$ cat src/rtl/mat_mult_ctrl.sv
// Sequencing controller for an external NxN matrix multiplier: streams A and B in
// row-major order, holds them on a_bus/b_bus, captures c_bus after a settle delay, streams C out.
module mat_mult_ctrl #(
    parameter int BITS   = 8,
    parameter int N      = 4,
    parameter int SETTLE = 2
) (
    input  logic                  clk,
    input  logic                  rst,
    input  logic                  start,
    input  logic                  abort,
    input  logic                  in_valid,
    output logic                  in_ready,
    input  logic [BITS-1:0]       in_data,
    output logic [N*N*BITS-1:0]   a_bus,
    output logic [N*N*BITS-1:0]   b_bus,
    input  logic [N*N*BITS-1:0]   c_bus,
    output logic                  out_valid,
    input  logic                  out_ready,
    output logic [BITS-1:0]       out_data,
    output logic                  out_last,
    output logic                  busy,
    output logic                  done
);

    // state     | meaning
    // ST_IDLE   | waiting for start
    // ST_LOAD_A | accepting A elements, row-major
    // ST_LOAD_B | accepting B elements, row-major
    // ST_SETTLE | operands held stable while the datapath settles; c_bus captured on last cycle
    // ST_OUT    | streaming result elements, row-major

    localparam int NE = N * N;
    localparam int IW = $clog2(NE);
    localparam int SW = (SETTLE > 1) ? $clog2(SETTLE) : 1;
    localparam logic [IW-1:0] IDX_LAST    = IW'(NE - 1);
    localparam logic [SW-1:0] SETTLE_LAST = SW'(SETTLE - 1);

    typedef enum logic [2:0] {
        ST_IDLE,
        ST_LOAD_A,
        ST_LOAD_B,
        ST_SETTLE,
        ST_OUT
    } state_t;

    state_t              state_q, state_d;
    logic [IW-1:0]       idx_q, idx_d;
    logic [SW-1:0]       settle_q, settle_d;
    logic                done_q, done_d;
    logic [NE*BITS-1:0]  a_q, b_q, res_q;
    logic                a_we, b_we, res_we;

    always_ff @(posedge clk or posedge rst) begin
        if (rst) begin
            state_q  <= ST_IDLE;
            idx_q    <= '0;
            settle_q <= '0;
            done_q   <= 1'b0;
        end else begin
            state_q  <= state_d;
            idx_q    <= idx_d;
            settle_q <= settle_d;
            done_q   <= done_d;
        end
    end

    always_comb begin
        state_d  = state_q;
        idx_d    = idx_q;
        settle_d = settle_q;
        done_d   = 1'b0;
        a_we     = 1'b0;
        b_we     = 1'b0;
        res_we   = 1'b0;
        case (state_q)
            ST_IDLE: begin
                if (start) begin
                    state_d = ST_LOAD_A;
                    idx_d   = '0;
                end
            end
            ST_LOAD_A: begin
                if (in_valid) begin
                    a_we = 1'b1;
                    if (idx_q == IDX_LAST) begin
                        state_d = ST_LOAD_B;
                        idx_d   = '0;
                    end else begin
                        idx_d = idx_q + IW'(1);
                    end
                end
            end
            ST_LOAD_B: begin
                if (in_valid) begin
                    b_we = 1'b1;
                    if (idx_q == IDX_LAST) begin
                        state_d  = ST_SETTLE;
                        settle_d = '0;
                    end else begin
                        idx_d = idx_q + IW'(1);
                    end
                end
            end
            ST_SETTLE: begin
                if (settle_q == SETTLE_LAST) begin
                    res_we  = 1'b1;
                    state_d = ST_OUT;
                    idx_d   = '0;
                end else begin
                    settle_d = settle_q + SW'(1);
                end
            end
            ST_OUT: begin
                if (out_ready) begin
                    if (idx_q == IDX_LAST) begin
                        state_d = ST_IDLE;
                        idx_d   = '0;
                        done_d  = 1'b1;
                    end else begin
                        idx_d = idx_q + IW'(1);
                    end
                end
            end
            default: begin
                state_d = ST_IDLE;
                idx_d   = '0;
            end
        endcase
        // Abort wins over any transfer in the same cycle; operand/result storage is left untouched.
        if (abort && (state_q != ST_IDLE)) begin
            state_d = ST_IDLE;
            idx_d   = '0;
            done_d  = 1'b0;
            a_we    = 1'b0;
            b_we    = 1'b0;
            res_we  = 1'b0;
        end
    end

    always_ff @(posedge clk or posedge rst) begin
        if (rst) begin
            a_q   <= '0;
            b_q   <= '0;
            res_q <= '0;
        end else begin
            if (a_we)   a_q[BITS*int'(idx_q) +: BITS] <= in_data;
            if (b_we)   b_q[BITS*int'(idx_q) +: BITS] <= in_data;
            if (res_we) res_q <= c_bus;
        end
    end

    // Handshake/status outputs decode only state and index, never in_valid/out_ready.
    assign in_ready  = (state_q == ST_LOAD_A) || (state_q == ST_LOAD_B);
    assign out_valid = (state_q == ST_OUT);
    assign out_last  = (state_q == ST_OUT) && (idx_q == IDX_LAST);
    assign out_data  = (state_q == ST_OUT) ? res_q[BITS*int'(idx_q) +: BITS] : '0;
    assign busy      = (state_q != ST_IDLE);
    assign done      = done_q;
    assign a_bus     = a_q;
    assign b_bus     = b_q;

endmodule

$ cat config.mk
export PLATFORM = ihp-sg13g2
export DESIGN_NAME = mat_mult_ctrl
export DESIGN_NICKNAME = d
export VERILOG_FILES = /design/src/rtl/mat_mult_ctrl.sv
export SDC_FILE = /design/constraint.sdc
export NUM_CORES = 1
export LEC_CHECK = 0
export ABC_AREA = 1
export BUFFER_PORTS_ARGS = -buffer_cell sg13g2_buf_2
export CORE_MARGIN = 24
export CORE_UTILIZATION = 45
export CTS_CLUSTER_DIAMETER = 40
export CTS_CLUSTER_SIZE = 4
export DETAILED_ROUTE_END_ITERATION = 10
export PLACE_DENSITY = 0.7
export SETUP_SLACK_MARGIN = 0.05
export SLEW_MARGIN = 40
export SYNTH_ARGS = -nofsm -noshare
export SYNTH_HDL_FRONTEND = slang
export SYNTH_SLANG_ARGS = --single-unit
$ cat constraint.sdc
create_clock -name clk -period 13.2 [get_ports clk]
set_input_delay 1.32 -clock clk [delete_from_list [all_inputs] [get_ports clk]]
set_output_delay 1.32 -clock clk [all_outputs]
set_load 0.01 [all_outputs]
### Word level (Yosys, flattened, before mapping)

Cells that the tools add are included.

* output and inout port bits: 269
* register bits: 393
* RAM bits: 0
* bits of input ports: 142
* memories kept: 0
* ROM bits: 0
* word-level logic and storage cells: 76
* bits in latches: 0

* eq/ne operators: 16
* multiplexer cells: 38
* multipliers: 0
* div/mod/pow operators: 0
* shift-type cells: 3
* bitwise logic cells: 0
* reductions and logical operators: 9
* add/subtract/negate cells: 3
* magnitude comparators: 0

Operators with widths (count)
* $bwmux 128: 2
* $shift 8x33->128 const A: 1
* $shiftx 128x8->8: 1
* $shiftx 8x33->128: 1
* $neg 7->33: 1
* $mux 4: 8
* $mux 3: 9
* $ne 3x3->1 const B: 7
* $pmux 4 s5: 1
* $mux 1: 15
* $pmux 3 s5: 1
* $mux 8: 1
* $reduce_and 8->1: 1
* $eq 3x2->1 const B: 2
* $ne 3x1->1 const B: 2
* $reduce_and 6->1: 1
* $add 4x1->4 const B: 1
* $eq 4x4->1 const B: 1
* $ne 2x2->1 const B: 2
* $eq 3x1->1 const B: 1
* $eq 3x3->1 const B: 1
* $logic_not 3->1: 1
* $reduce_and 3->1: 1
* $reduce_bool 3->1: 1
* other kinds (5): 6

### Longest topological paths before layout

Gate-level depths: netlist of the first run.

* depth after elaboration: 5
* depth in mapped cells: 12
* gate-level depth less buffers: 9

### Worst setup path before layout of the first run

Ideal clock, no wire load.

* kind: register -> output
* start: reg idx_q[1]
* end: out out_data[1]
* path slack: 10.903 ns
* data arrival time: 0.977 ns
* required time: 11.880 ns
* stages on the path, launching flop included: 10
* buffers on the path: 3
* path through: dfrbpq_1 -> buf_4 -> nand2_1 -> buf_4 -> inv_1 -> buf_1 -> a22oi_1 -> nand3_1 -> nand3_1 -> a21oi_1

* cells in the longest elaborated chain, start to end: 2

Ends and longest elaborated chain
* from (decl): line 48 `logic [IW-1:0] idx_q, idx_d;`
* from (signal assigned): line 62 `idx_q <= idx_d;`
* $shiftx 128x8->8: line 157 `assign out_data = (state_q == ST_OUT) ? res_q[BITS*int'(idx_q) +: BITS] : '0;`
* $mux 8: line 157
* to (decl): line 20 `output logic [BITS-1:0] out_data,`

Every way passes these cells.

### Worst setup path in the final report of the first run

* start: reg idx_q[0]
* end: out out_data[6]

The elaborated chain is that of the path after synthesis.

==> qor.yml, run 1 <==
placement:
  dp_hpwl_um: 63300
  routabilityCongestion: 0.597
  pre_cts_ws_ns: 10.08
  numPortBuffers: 410
clocking:
  cts.sinks: 393
  cts_root_buf: "buf_8"
  clk_pin_slew_worst_paths_ns: 0.02
  numCtsBuffers: 123
  cts.path.max_buffers: 3
  cts_setup_buffers: 0
  htreeDepth: 4
  cts_resized: 0
  tritoncts: "done"
  ctsHoldBuffers: 0
  clk_latency_ns: 0.42
floorplanning:
  core_sq_mm: 0.0652
  dieHeight_um: 305
  dieWidth_um: 305
  n_tap_cell: 0
  initial_core_util_pct: 45.8
  die_area_sq_mm: 0.0933
  io_pins: 411
  rows: 67
synthesis:
  ys_seq_area_share_pct: 64.5
  syn_area_per_cell_sq_um: 19.7
  synth.top_cell.area_share_pct: 64.5
  synth_most_common_cell: "dfrbpq_1"
  synth_flop_cell: "dfrbpq_1"
  synth_area_leader_cell: "dfrbpq_1"
  synthTopCellsByCount: "dfrbpq_1, nand2_1, o21ai_1, nor2_1, a21oi_1"
  ys_types: 23
  synth_nets: 1659
  netlist_instances: 1517
  synthesis.area_sq_mm: 0.0298
  ys_ff_latch: 393
  ys_warn_count: 1
  synthTopCellsByArea: "dfrbpq_1, mux2_1, nand2_1, o21ai_1, a21oi_1"
setup_path:
  r2r_start: "idx_q[2]"
  worst_setup_path_end_kind: "primary output"
  reg2reg_slack_ns: 11.15
  path_class: "reg -> out"
  ff2ff_path_depth: 10
  cp.arrival_ns: 2.12
  worstReg2RegEnd: "a_bus[18]"
  cp-startpoint: "idx_q[0]"
  crit_path_max_fanout: 8
  crit_required_ns: 11.88
  critPathLaunchType: "flip-flop"
sta:
  grt_setup_unrepaired: "no"
  max_freq_ghz: 0.291
  report.final.slew_viol_count: 0
  drv_fanout: 1
  finalWorstSetupSlack_ns: 9.76
  fin_skew_ns: 0.00867
  hold_viol: 0
  whs_ns: 0.285
  worst_slew_pin_slew_ns: 0.467
  min_period_ns: 3.44
  tns_ns: 0
  slew_headroom_pct: 81.4
  period_share_pct: 26.1
  setup-violations-final: 0
pwr:
  peakVddDrop_mv: 2.34
  p_total_uw: 4580
  powerDensity_mw_per_mm2: 115
  p_leak_uw: 1.93
global_routing:
  grt_max_degree: 17
  grt_usage_pct: 11.0
  grt_overflow: 0
  grt_pass1_wl_um: 115000
  grt_pass1_vias: 14000
  antenna_found_initial: 0
drt:
  ant_nets: 0
  wl_metal4_um: 3460
  routed_via_density: 6.27
  drc_errors: 0
  dr.first_iter.drc_count: 920
  post_drt_wl_per_cell_um: 36.9
  wl_metal3_um: 36800
  drt-metal2-wl_um: 40400
  dr.pass1.iters: 4
  vias: 13700
  routed_wl_um: 80600
flow_run:
  drv_cap: 0
outcome:
  outcome: "finished with violations"
  violations: "fanout limit"
cells_and_area:
  area_delta_synth_final_pct: 34.0
  num-fill-cells: 3145
  diodes: 0
  final_layout_size_suffix_gt1_share_pct: 27.4
  layout.nets: 2298
min_path:
  holdCritStartpoint: "b_bus[89]"
  min_path_type: "reg -> reg"
  holdPathEnd: "b_bus[89]"
  hold_depth: 2
## report_power, final
| part | switching [uW] | internal, uW |
|---|---|---|
| Combinational | 324 | 240 |
| Clock | 504 | 1410 |
| Sequential | 107 | 1990 |
| Total | 935 | 3640 |
## sequential cells by signal, indices dropped and copies added (netlist names)
| register | count |
|---|---|
| a_bus | 128 |
| b_bus | 128 |
| done | 1 |
| state_q | 3 |
| settle_q | 1 |
| res_q | 128 |
| idx_q | 4 |
## metal layers
metal / vias up / share of wire (%) / track usage (%)
Metal1: 6708 / - / -
Metal2: 6627 / 50 / 26.3
Metal3: 354 / 46 / 17.8
Metal4: 2 / 4.3 / 0.798
Metal5: - / 0.0050 / 0
## cells by family (layout without fill, tap and decap cells)
logic type / Yosys count / count (layout) / synth area share (%)
AOI/OAI and AO/OA: 336 / 336 / 10.4
buffers and inverters: 157 / 822 / 4.46
DFF: 393 / 393 / 64.5
muxes: 118 / 118 / 7.18
and+or+nand+nor: 513 / 513 / 13.5
## worst max path at each step
stage	slack (ns)	end
final	9.76	out_data[6]
after global routing	9.49	out_data[0]
after CTS	9.72	out_data[0]
after detailed placement	10.08	res_q[66]
after global placement	10.12	res_q[64]
after floorplan	5.06	a_bus[0]
## cell type report
type,count,area [sq um],area share [%]
Clock buffer,129,5830,14.6
Clock inverter,22,136,0.340
Inverter,67,388,0.971
Multi-Input combinational cell,967,9250,23.1
Sequential cell,393,19300,48.1
Timing Repair Buffer,604,5130,12.8
## worst max-delay path, stage by stage, from the launching register on
cell and delay [ns]:
dfrbpq_1 0.26, nand2_1 0.23, inv_1 0.22, buf_1 0.19, buf_1 0.18, buf_1 0.17
a22oi_1 0.08, nand3_1 0.06, nand3_1 0.09, a21oi_1 0.11, buf_2 0.12
## cell usage in the layout (no fill, tap or decap)
| master | Yosys | final |
|---|---|---|
| inv_8 | 1 | 1 |
| nand2_1 | 256 | 256 |
| nor2b_1 | 2 | 2 |
| dfrbpq_1 | 393 | 393 |
| nor3_2 | 3 | 3 |
| mux2_1 | 118 | 118 |
| buf_8 | 9 | 1 |
| buf_16 | 0 | 128 |
| nand2_2 | 23 | 23 |
| nor2_2 | 16 | 16 |
| nand3_1 | 42 | 42 |
| nor3_1 | 16 | 16 |
| a21oi_1 | 144 | 144 |
| o21ai_1 | 168 | 168 |
| buf_2 | 31 | 410 |
| nand4_1 | 4 | 4 |
| a22oi_1 | 24 | 24 |
| buf_1 | 38 | 194 |
| and2_1 | 1 | 1 |
| inv_1 | 60 | 73 |
| inv_2 | 6 | 15 |
| or2_1 | 1 | 1 |
| nor2_1 | 149 | 149 |
## stage by stage
stage	util, %	instances	cell area (sq um)
global placement	52.2	2031	34000
CTS	61.4	2182	40000
finish	61.4	2182	40000
floorplan	-	1517	29800
detailed placement	52.2	2031	34000
global route	61.4	2182	40000
No activity file was read; power rests on OpenSTA's default activity.
==> run 2: changes to the inputs <==
Clock period 13.2 ns to 3.3 ns, I/O delays scaled along.
==> qor.yml, run 2 (same netlist as run 1, synthesis figures left out) <==
min_path:
  hold_depth: 3  # +1
  min_path_type: "in -> reg"
  holdPathEnd: "res_q[90]"
  holdCritStartpoint: "c_bus[90]"
cells_and_area:
  diodes: 0  # unchanged
  layout.nets: 2295  # -0.13%
  final_layout_size_suffix_gt1_share_pct: 27.3  # -0.029 points
  final_area_sq_mm: 0.0400  # about the same
  layout.cells.non_filler: 2177  # -0.23%
  layout_common_cells: "buf_2, dfrbpq_1, nand2_1"
  layout.cells.most_common: "buf_2"
  area_delta_synth_final_pct: 33.9  # about the same
sta:
  fin_skew_ns: 0.00817  # -0.000498 ns
  whs_ns: 0.0979  # -0.187 ns
  worst_slew_pin_slew_ns: 0.487  # +0.0205 ns
  hold_viol: 0  # unchanged
  drv_fanout: 1  # unchanged
  report.final.slew_viol_count: 0  # unchanged
  period_share_pct: 74.2
  slew_headroom_pct: 80.6  # -0.82 points
  max_freq_ghz: 0.408
  finalWorstSetupSlack_ns: 0.851  # -8.91 ns
  grt_setup_unrepaired: "no"
  tns_ns: 0  # unchanged
  setup-violations-final: 0  # unchanged
  min_period_ns: 2.45
drt:
  dr.first_iter.drc_count: 967  # +5.1%
  routed_via_density: 6.35  # +1.3%
  post_drt_wl_per_cell_um: 37.0  # +0.15%
  wl_metal3_um: 36200  # -1.6%
  drt-metal2-wl_um: 40400  # +0.13%
  vias: 13800  # +1.0%
  wl_metal4_um: 3910  # +13%
  ant_nets: 0  # unchanged
  dr.pass1.iters: 5  # +1
  drc_errors: 0  # unchanged
  routed_wl_um: 80500  # about the same
clocking:
  cts_root_buf: "buf_8"
  cts.sinks: 393  # unchanged
  cts_setup_buffers: 0  # unchanged
  cts_resized: 0  # unchanged
  htreeDepth: 4  # unchanged
  numCtsBuffers: 121  # -1.6%
  ctsHoldBuffers: 0  # unchanged
  cts.path.max_buffers: 3  # unchanged
  clk_pin_slew_worst_paths_ns: 0.02  # about the same
  tritoncts: "done"
  clk_latency_ns: 0.42  # about the same
pwr:
  seqPwrFrac_pct: 46.0  # about the same
  combPwrFrac_pct: 12.3  # about the same
  p_sw_share_pct: 20.4  # about the same
  internal-power_uw: 14600  # +300%
  net-switching-power_uw: 3730  # +300%
  powerDensity_mw_per_mm2: 458  # +300%
  p_clk_share_pct: 41.7  # about the same
  p_leak_uw: 1.94  # +0.29%
  peakVddDrop_mv: 7.94  # +240%
outcome:
  outcome: "finished with violations"
  violations: "fanout limit"
global_routing:
  antenna_found_initial: 0  # unchanged
  grt_usage_pct: 11.0  # +0.036 points
  grt_max_degree: 17  # unchanged
  grt_pass1_wl_um: 115000  # about the same
  grt_overflow: 0  # unchanged
  grt_pass1_vias: 13900  # -0.59%
setup_path:
  reg2reg_slack_ns: 1.37  # -9.78 ns
  r2r_start: "state_q[0]"
  path_common_cell: "buf_1"
  worstReg2RegEnd: "a_bus[4]"
  critPathLaunchType: "flip-flop"
  slowest_delay_ns: 0.25  # about the same
  worst_path_max_delay_cell: "dfrbpq_1"
  crit_path_max_fanout: 8  # unchanged
  path_buf_inv: 5  # unchanged
  crit_family: "buffers and inverters"
  cp.arrival_ns: 2.12  # about the same
  crit_chain: "nand2_1 -> inv_1 -> buf_1 -> buf_1 -> buf_1 -> a22oi_1 -> nand3_1 -> nand2_1 -> a21oi_1 -> buf_2"
  worst_setup_path_end_kind: "primary output"
  ff2ff_path_depth: 11  # +1
  crit_required_ns: 2.97  # -8.91 ns
  path_class: "reg -> out"
floorplanning:
  n_tap_cell: 0  # unchanged
  die_area_sq_mm: 0.0933  # unchanged
  core_sq_mm: 0.0652  # unchanged
  dieWidth_um: 305  # unchanged
  dieHeight_um: 305  # unchanged
  io_pins: 411  # unchanged
  initial_core_util_pct: 45.8  # unchanged
  rows: 67  # unchanged
placement:
  post-place-cells: 2030  # -0.049%
  dp_hpwl_um: 62900  # -0.62%
  numPortBuffers: 410  # unchanged
  dpl_cell_area_sq_mm: 0.0340  # unchanged
  routabilityCongestion: 0.593  # -0.52%
  pre_cts_ws_ns: 1.32  # -8.76 ns
flow_run:
  drv_cap: 0  # unchanged
-- run 2: changes by cell type in the layout (fill, tap and decap cells not counted), sizes merged --
cell / previous run / this run
buf: 733 / 732
inv: 89 / 85
-- run 2: power groups by stage --
stage	clock network [uW]	logic, uW	registers, uW
2_1_floorplan	0	1350	8360
3_3_place_gp	0	2170	8450
3_5_place_dp	0	2230	8450
4_1_cts	7650	2250	8430
5_1_grt	7870	2470	8520
6_report	7640	2240	8420
-- run 2: worst max path at each step --
stage / from / to / slack [ns] / cells after the start
after CTS: idx_q[0] / out_data[7] / 0.85 / 10
after floorplan: rst / a_bus[0] / 1.06 / 1
after global placement: idx_q[0] / out_data[7] / 1.34 / 10
after detailed placement: idx_q[0] / out_data[7] / 1.32 / 10
after global routing: idx_q[0] / out_data[7] / 0.64 / 10
final: idx_q[0] / out_data[6] / 0.85 / 10
-- run 2: layout make-up --
type | instances | area [sq um]
fillers | 3136 | 25200
flip-flops and latches | 393 | 19300
multi-input cells | 967 | 9250
clock buffers | 129 | 5830
repair buffers | 603 | 5120
inverters | 67 | 394
clock inverters | 18 | 107
-- run 2: worst register-to-register path, stage delays in order (launching register included) --
cell,delay (ns)
dfrbpq_1,0.21
nor2_2,0.08
nand2_1,0.11
nand2_1,0.10
nand2_1,0.41
inv_8,0.08
buf_1,0.26
nand2_2,0.11
buf_1,0.15
buf_1,0.17
nand2_1,0.08
o21ai_1,0.05
-- run 2: metrics by stage --
| step | total power [uW] | utilization (%) |
|---|---|---|
| after global placement | 10600 | 52.2 |
| after floorplan | 9710 | - |
| after global routing | 18900 | 61.3 |
| final | 18300 | 61.3 |
| after detailed placement | 10700 | 52.2 |
| after CTS | 18300 | 61.3 |
-- run 2: layer usage --
layer   up-vias  track usage (%)  part of all wire, %
Metal5        -                0                0.032
Metal4        7            0.511                  4.9
Metal3      466             17.7                   45
Metal2     6648             27.0                   50
Metal1     6712                -                    -
==> run 3: changes to the inputs <==
Settings changed: ABC_AREA 1 to 0, PLACE_DENSITY 0.7 to 0.73.
Clock period 3.3 ns to 2.2 ns, I/O delays scaled along.
==> qor.yml, run 3 <==
floorplanning:
  io_pins: 411  # unchanged
  core_sq_mm: 0.0666  # +2.3%
  dieHeight_um: 308  # +0.67%
  rows: 68  # +1.5%
  dieWidth_um: 308  # +0.67%
  n_tap_cell: 0  # unchanged
  initial_core_util_pct: 45.5  # -0.29 points
  die_area_sq_mm: 0.0946  # +1.3%
cells_and_area:
  layout_common_cells: "buf_2, dfrbpq_1, mux2_1"
  seqCellArea_sq_mm: 0.0193  # unchanged
  final_area_sq_mm: 0.0421  # +5.4%
  layout.cells.non_filler: 1838  # -16%
  area_delta_synth_final_pct: 39.0
  layout.nets: 1958  # -15%
  num-fill-cells: 2775  # -12%
  layout.cells.most_common: "buf_2"
  final_layout_size_suffix_gt1_share_pct: 31.2  # +3.8 points
  final_core_util_pct: 63.2  # +1.9 points
  multi_input_area_sq_mm: 0.00981  # +6.1%
  diodes: 0  # unchanged
setup_path:
  crit_chain: "buf_2 -> buf_1 -> mux4_1 -> mux4_1 -> and2_1 -> buf_2"
  cp.arrival_ns: 1.78  # -0.34 ns
  critPathLaunchType: "flip-flop"
  slowest_delay_ns: 0.32  # +0.07 ns
  path_class: "reg -> out"
  path_buf_inv: 3  # -2
  worst_path_max_delay_cell: "mux4_1"
  crit_family: "multiplexers"
  worst_setup_path_end_kind: "primary output"
  crit_required_ns: 1.98  # -0.99 ns
  ff2ff_path_depth: 8  # -3
  crit_path_max_fanout: 8  # unchanged
  cp_num_cells: 6  # -4
sta:
  drv_fanout: 1  # unchanged
  tns_ns: 0  # unchanged
  hold_viol: 0  # unchanged
  report.final.slew_viol_count: 0  # unchanged
  min_period_ns: 2.00
  finalWorstSetupSlack_ns: 0.204  # -0.647 ns
  period_share_pct: 90.7
  max_freq_ghz: 0.501
  setup-violations-final: 0  # unchanged
  slew_headroom_pct: 79.0  # -1.6 points
  grt_setup_unrepaired: "no"
  fin_skew_ns: 0.0135  # +0.00535 ns
  worst_slew_pin_slew_ns: 0.527  # +0.0401 ns
global_routing:
  grt_usage_pct: 11.0  # about the same
  grt_pass1_vias: 12600  # -9.2%
  grt_overflow: 0  # unchanged
  antenna_found_initial: 0  # unchanged
  grt_max_degree: 17  # unchanged
  grt_pass1_wl_um: 114000  # -1.0%
clocking:
  clk_latency_ns: 0.42  # about the same
  cts_setup_buffers: 0  # unchanged
  cts_root_buf: "buf_8"
  cts.path.max_buffers: 3  # unchanged
  tritoncts: "done"
  htreeDepth: 4  # unchanged
  numCtsBuffers: 121  # unchanged
  clk_pin_slew_worst_paths_ns: 0.02  # about the same
  cts.sinks: 393  # unchanged
pwr:
  peakVddDrop_mv: 12.0  # +51%
  powerDensity_mw_per_mm2: 564  # +23%
  p_leak_uw: 2.00  # +3.0%
drt:
  wl_metal4_um: 2410  # -38%
  wl_metal3_um: 37300  # +3.1%
  vias: 11800  # -15%
  dr.pass1.iters: 4  # -1
  dr.first_iter.drc_count: 689  # -29%
  ant_nets: 0  # unchanged
  post_drt_wl_per_cell_um: 44.4  # +20%
  drc_errors: 0  # unchanged
  routed_wl_um: 81500  # +1.2%
  drt-metal2-wl_um: 41800  # +3.5%
  routed_via_density: 6.41  # +0.93%
synthesis:
  synthesis.area_sq_mm: 0.0303  # +1.6%
  synth_flop_cell: "dfrbpq_1"
  netlist_instances: 1090  # -28%
  synthTopCellsByArea: "dfrbpq_1, mux2_1, mux4_1, buf_4, nand2_1"
  ys_ff_latch: 393  # unchanged
  synth_most_common_cell: "dfrbpq_1"
  ys_seq_area_share_pct: 63.5  # -1.0 points
  synth_area_leader_cell: "dfrbpq_1"
  ys_types: 33  # +43%
  synth.top_cell.area_share_pct: 63.5  # -1.0 points
  synthTopCellsByCount: "dfrbpq_1, mux2_1, mux4_1, nand2_1, buf_1"
  ys_warn_count: 1  # unchanged
  syn_area_per_cell_sq_um: 27.8  # +41%
  synth_nets: 1232  # -26%
outcome:
  violations: "fanout limit"
  outcome: "finished with violations"
flow_run:
  drv_cap: 0  # unchanged
placement:
  pre_cts_ws_ns: 0.535  # -0.783 ns
  routabilityCongestion: 0.614  # +3.4%
  dpl_cell_area_sq_mm: 0.0341  # +0.19%
  numPortBuffers: 410  # unchanged
  dp_hpwl_um: 59300  # -5.6%
  post-place-cells: 1564  # -23%
min_path:
  min_path_type: "in -> reg"
  hold_depth: 2  # -1
[run 3: cells by family after synthesis]
logic type | share of synthesized area, %
xor gates and xnor gates | 0.0479
muxes | 27.1
and+or+nand+nor | 4.15
buffers and inverters | 4.11
AOI/OAI and AO/OA | 1.12
DFF | 63.5
[run 3: path summary, 6_finish.rpt]
| check | startpoint | end | slack (ns) |
|---|---|---|---|
| min in group asynchronous | rst | a_bus[67] | 0.21 |
| setup reg to reg | state_q[1] | res_q[2] | 0.51 |
| hold reg to reg | a_bus[10] | a_bus[10] | 0.29 |
| hold / removal | c_bus[23] | res_q[23] | 0.04 |
| setup / recovery | idx_q[0] | out_data[7] | 0.20 |
| max in group asynchronous | rst | res_q[1] | 1.24 |
[run 3: per-layer routing]
layer   track usage [%]  vias to the layer above  share of wire (%)
Metal5                0                        -                  0
Metal2             26.5                     5825                 51
Metal1                -                     5712                  -
Metal3             17.9                      251                 46
Metal4            0.553                        0                3.0
[run 3: what timing repair did]
item,CTS,global route
hold buffers,126,3
setup endpoints to repair,0,8
gates resized for setup,0,4
hold endpoints to repair,126,3
[run 3: metrics by stage]
| stage | total power, uW | hold WS [ns] |
|---|---|---|
| floorplan | 11600 | 0.288 |
| global placement | 12200 | 0.273 |
| detailed placement | 12200 | 0.277 |
| CTS | 23800 | 0.000729 |
| global route | 24300 | 0.00110 |
| finish | 23800 | 0.0433 |
[run 3: cell type report]
cell class	instances	share of cell area, %
Timing Repair Buffer	706	16.8
Inverter	9	0.138
Multi-Input combinational cell	585	23.3
Clock buffer	129	13.8
Sequential cell	393	45.7
Clock inverter	16	0.237
[run 3: power by group]
part           internal, uW  switching (uW)
combinational          1090             962
clock                  8460            3030
sequential            10100             145
total                 19600            4130
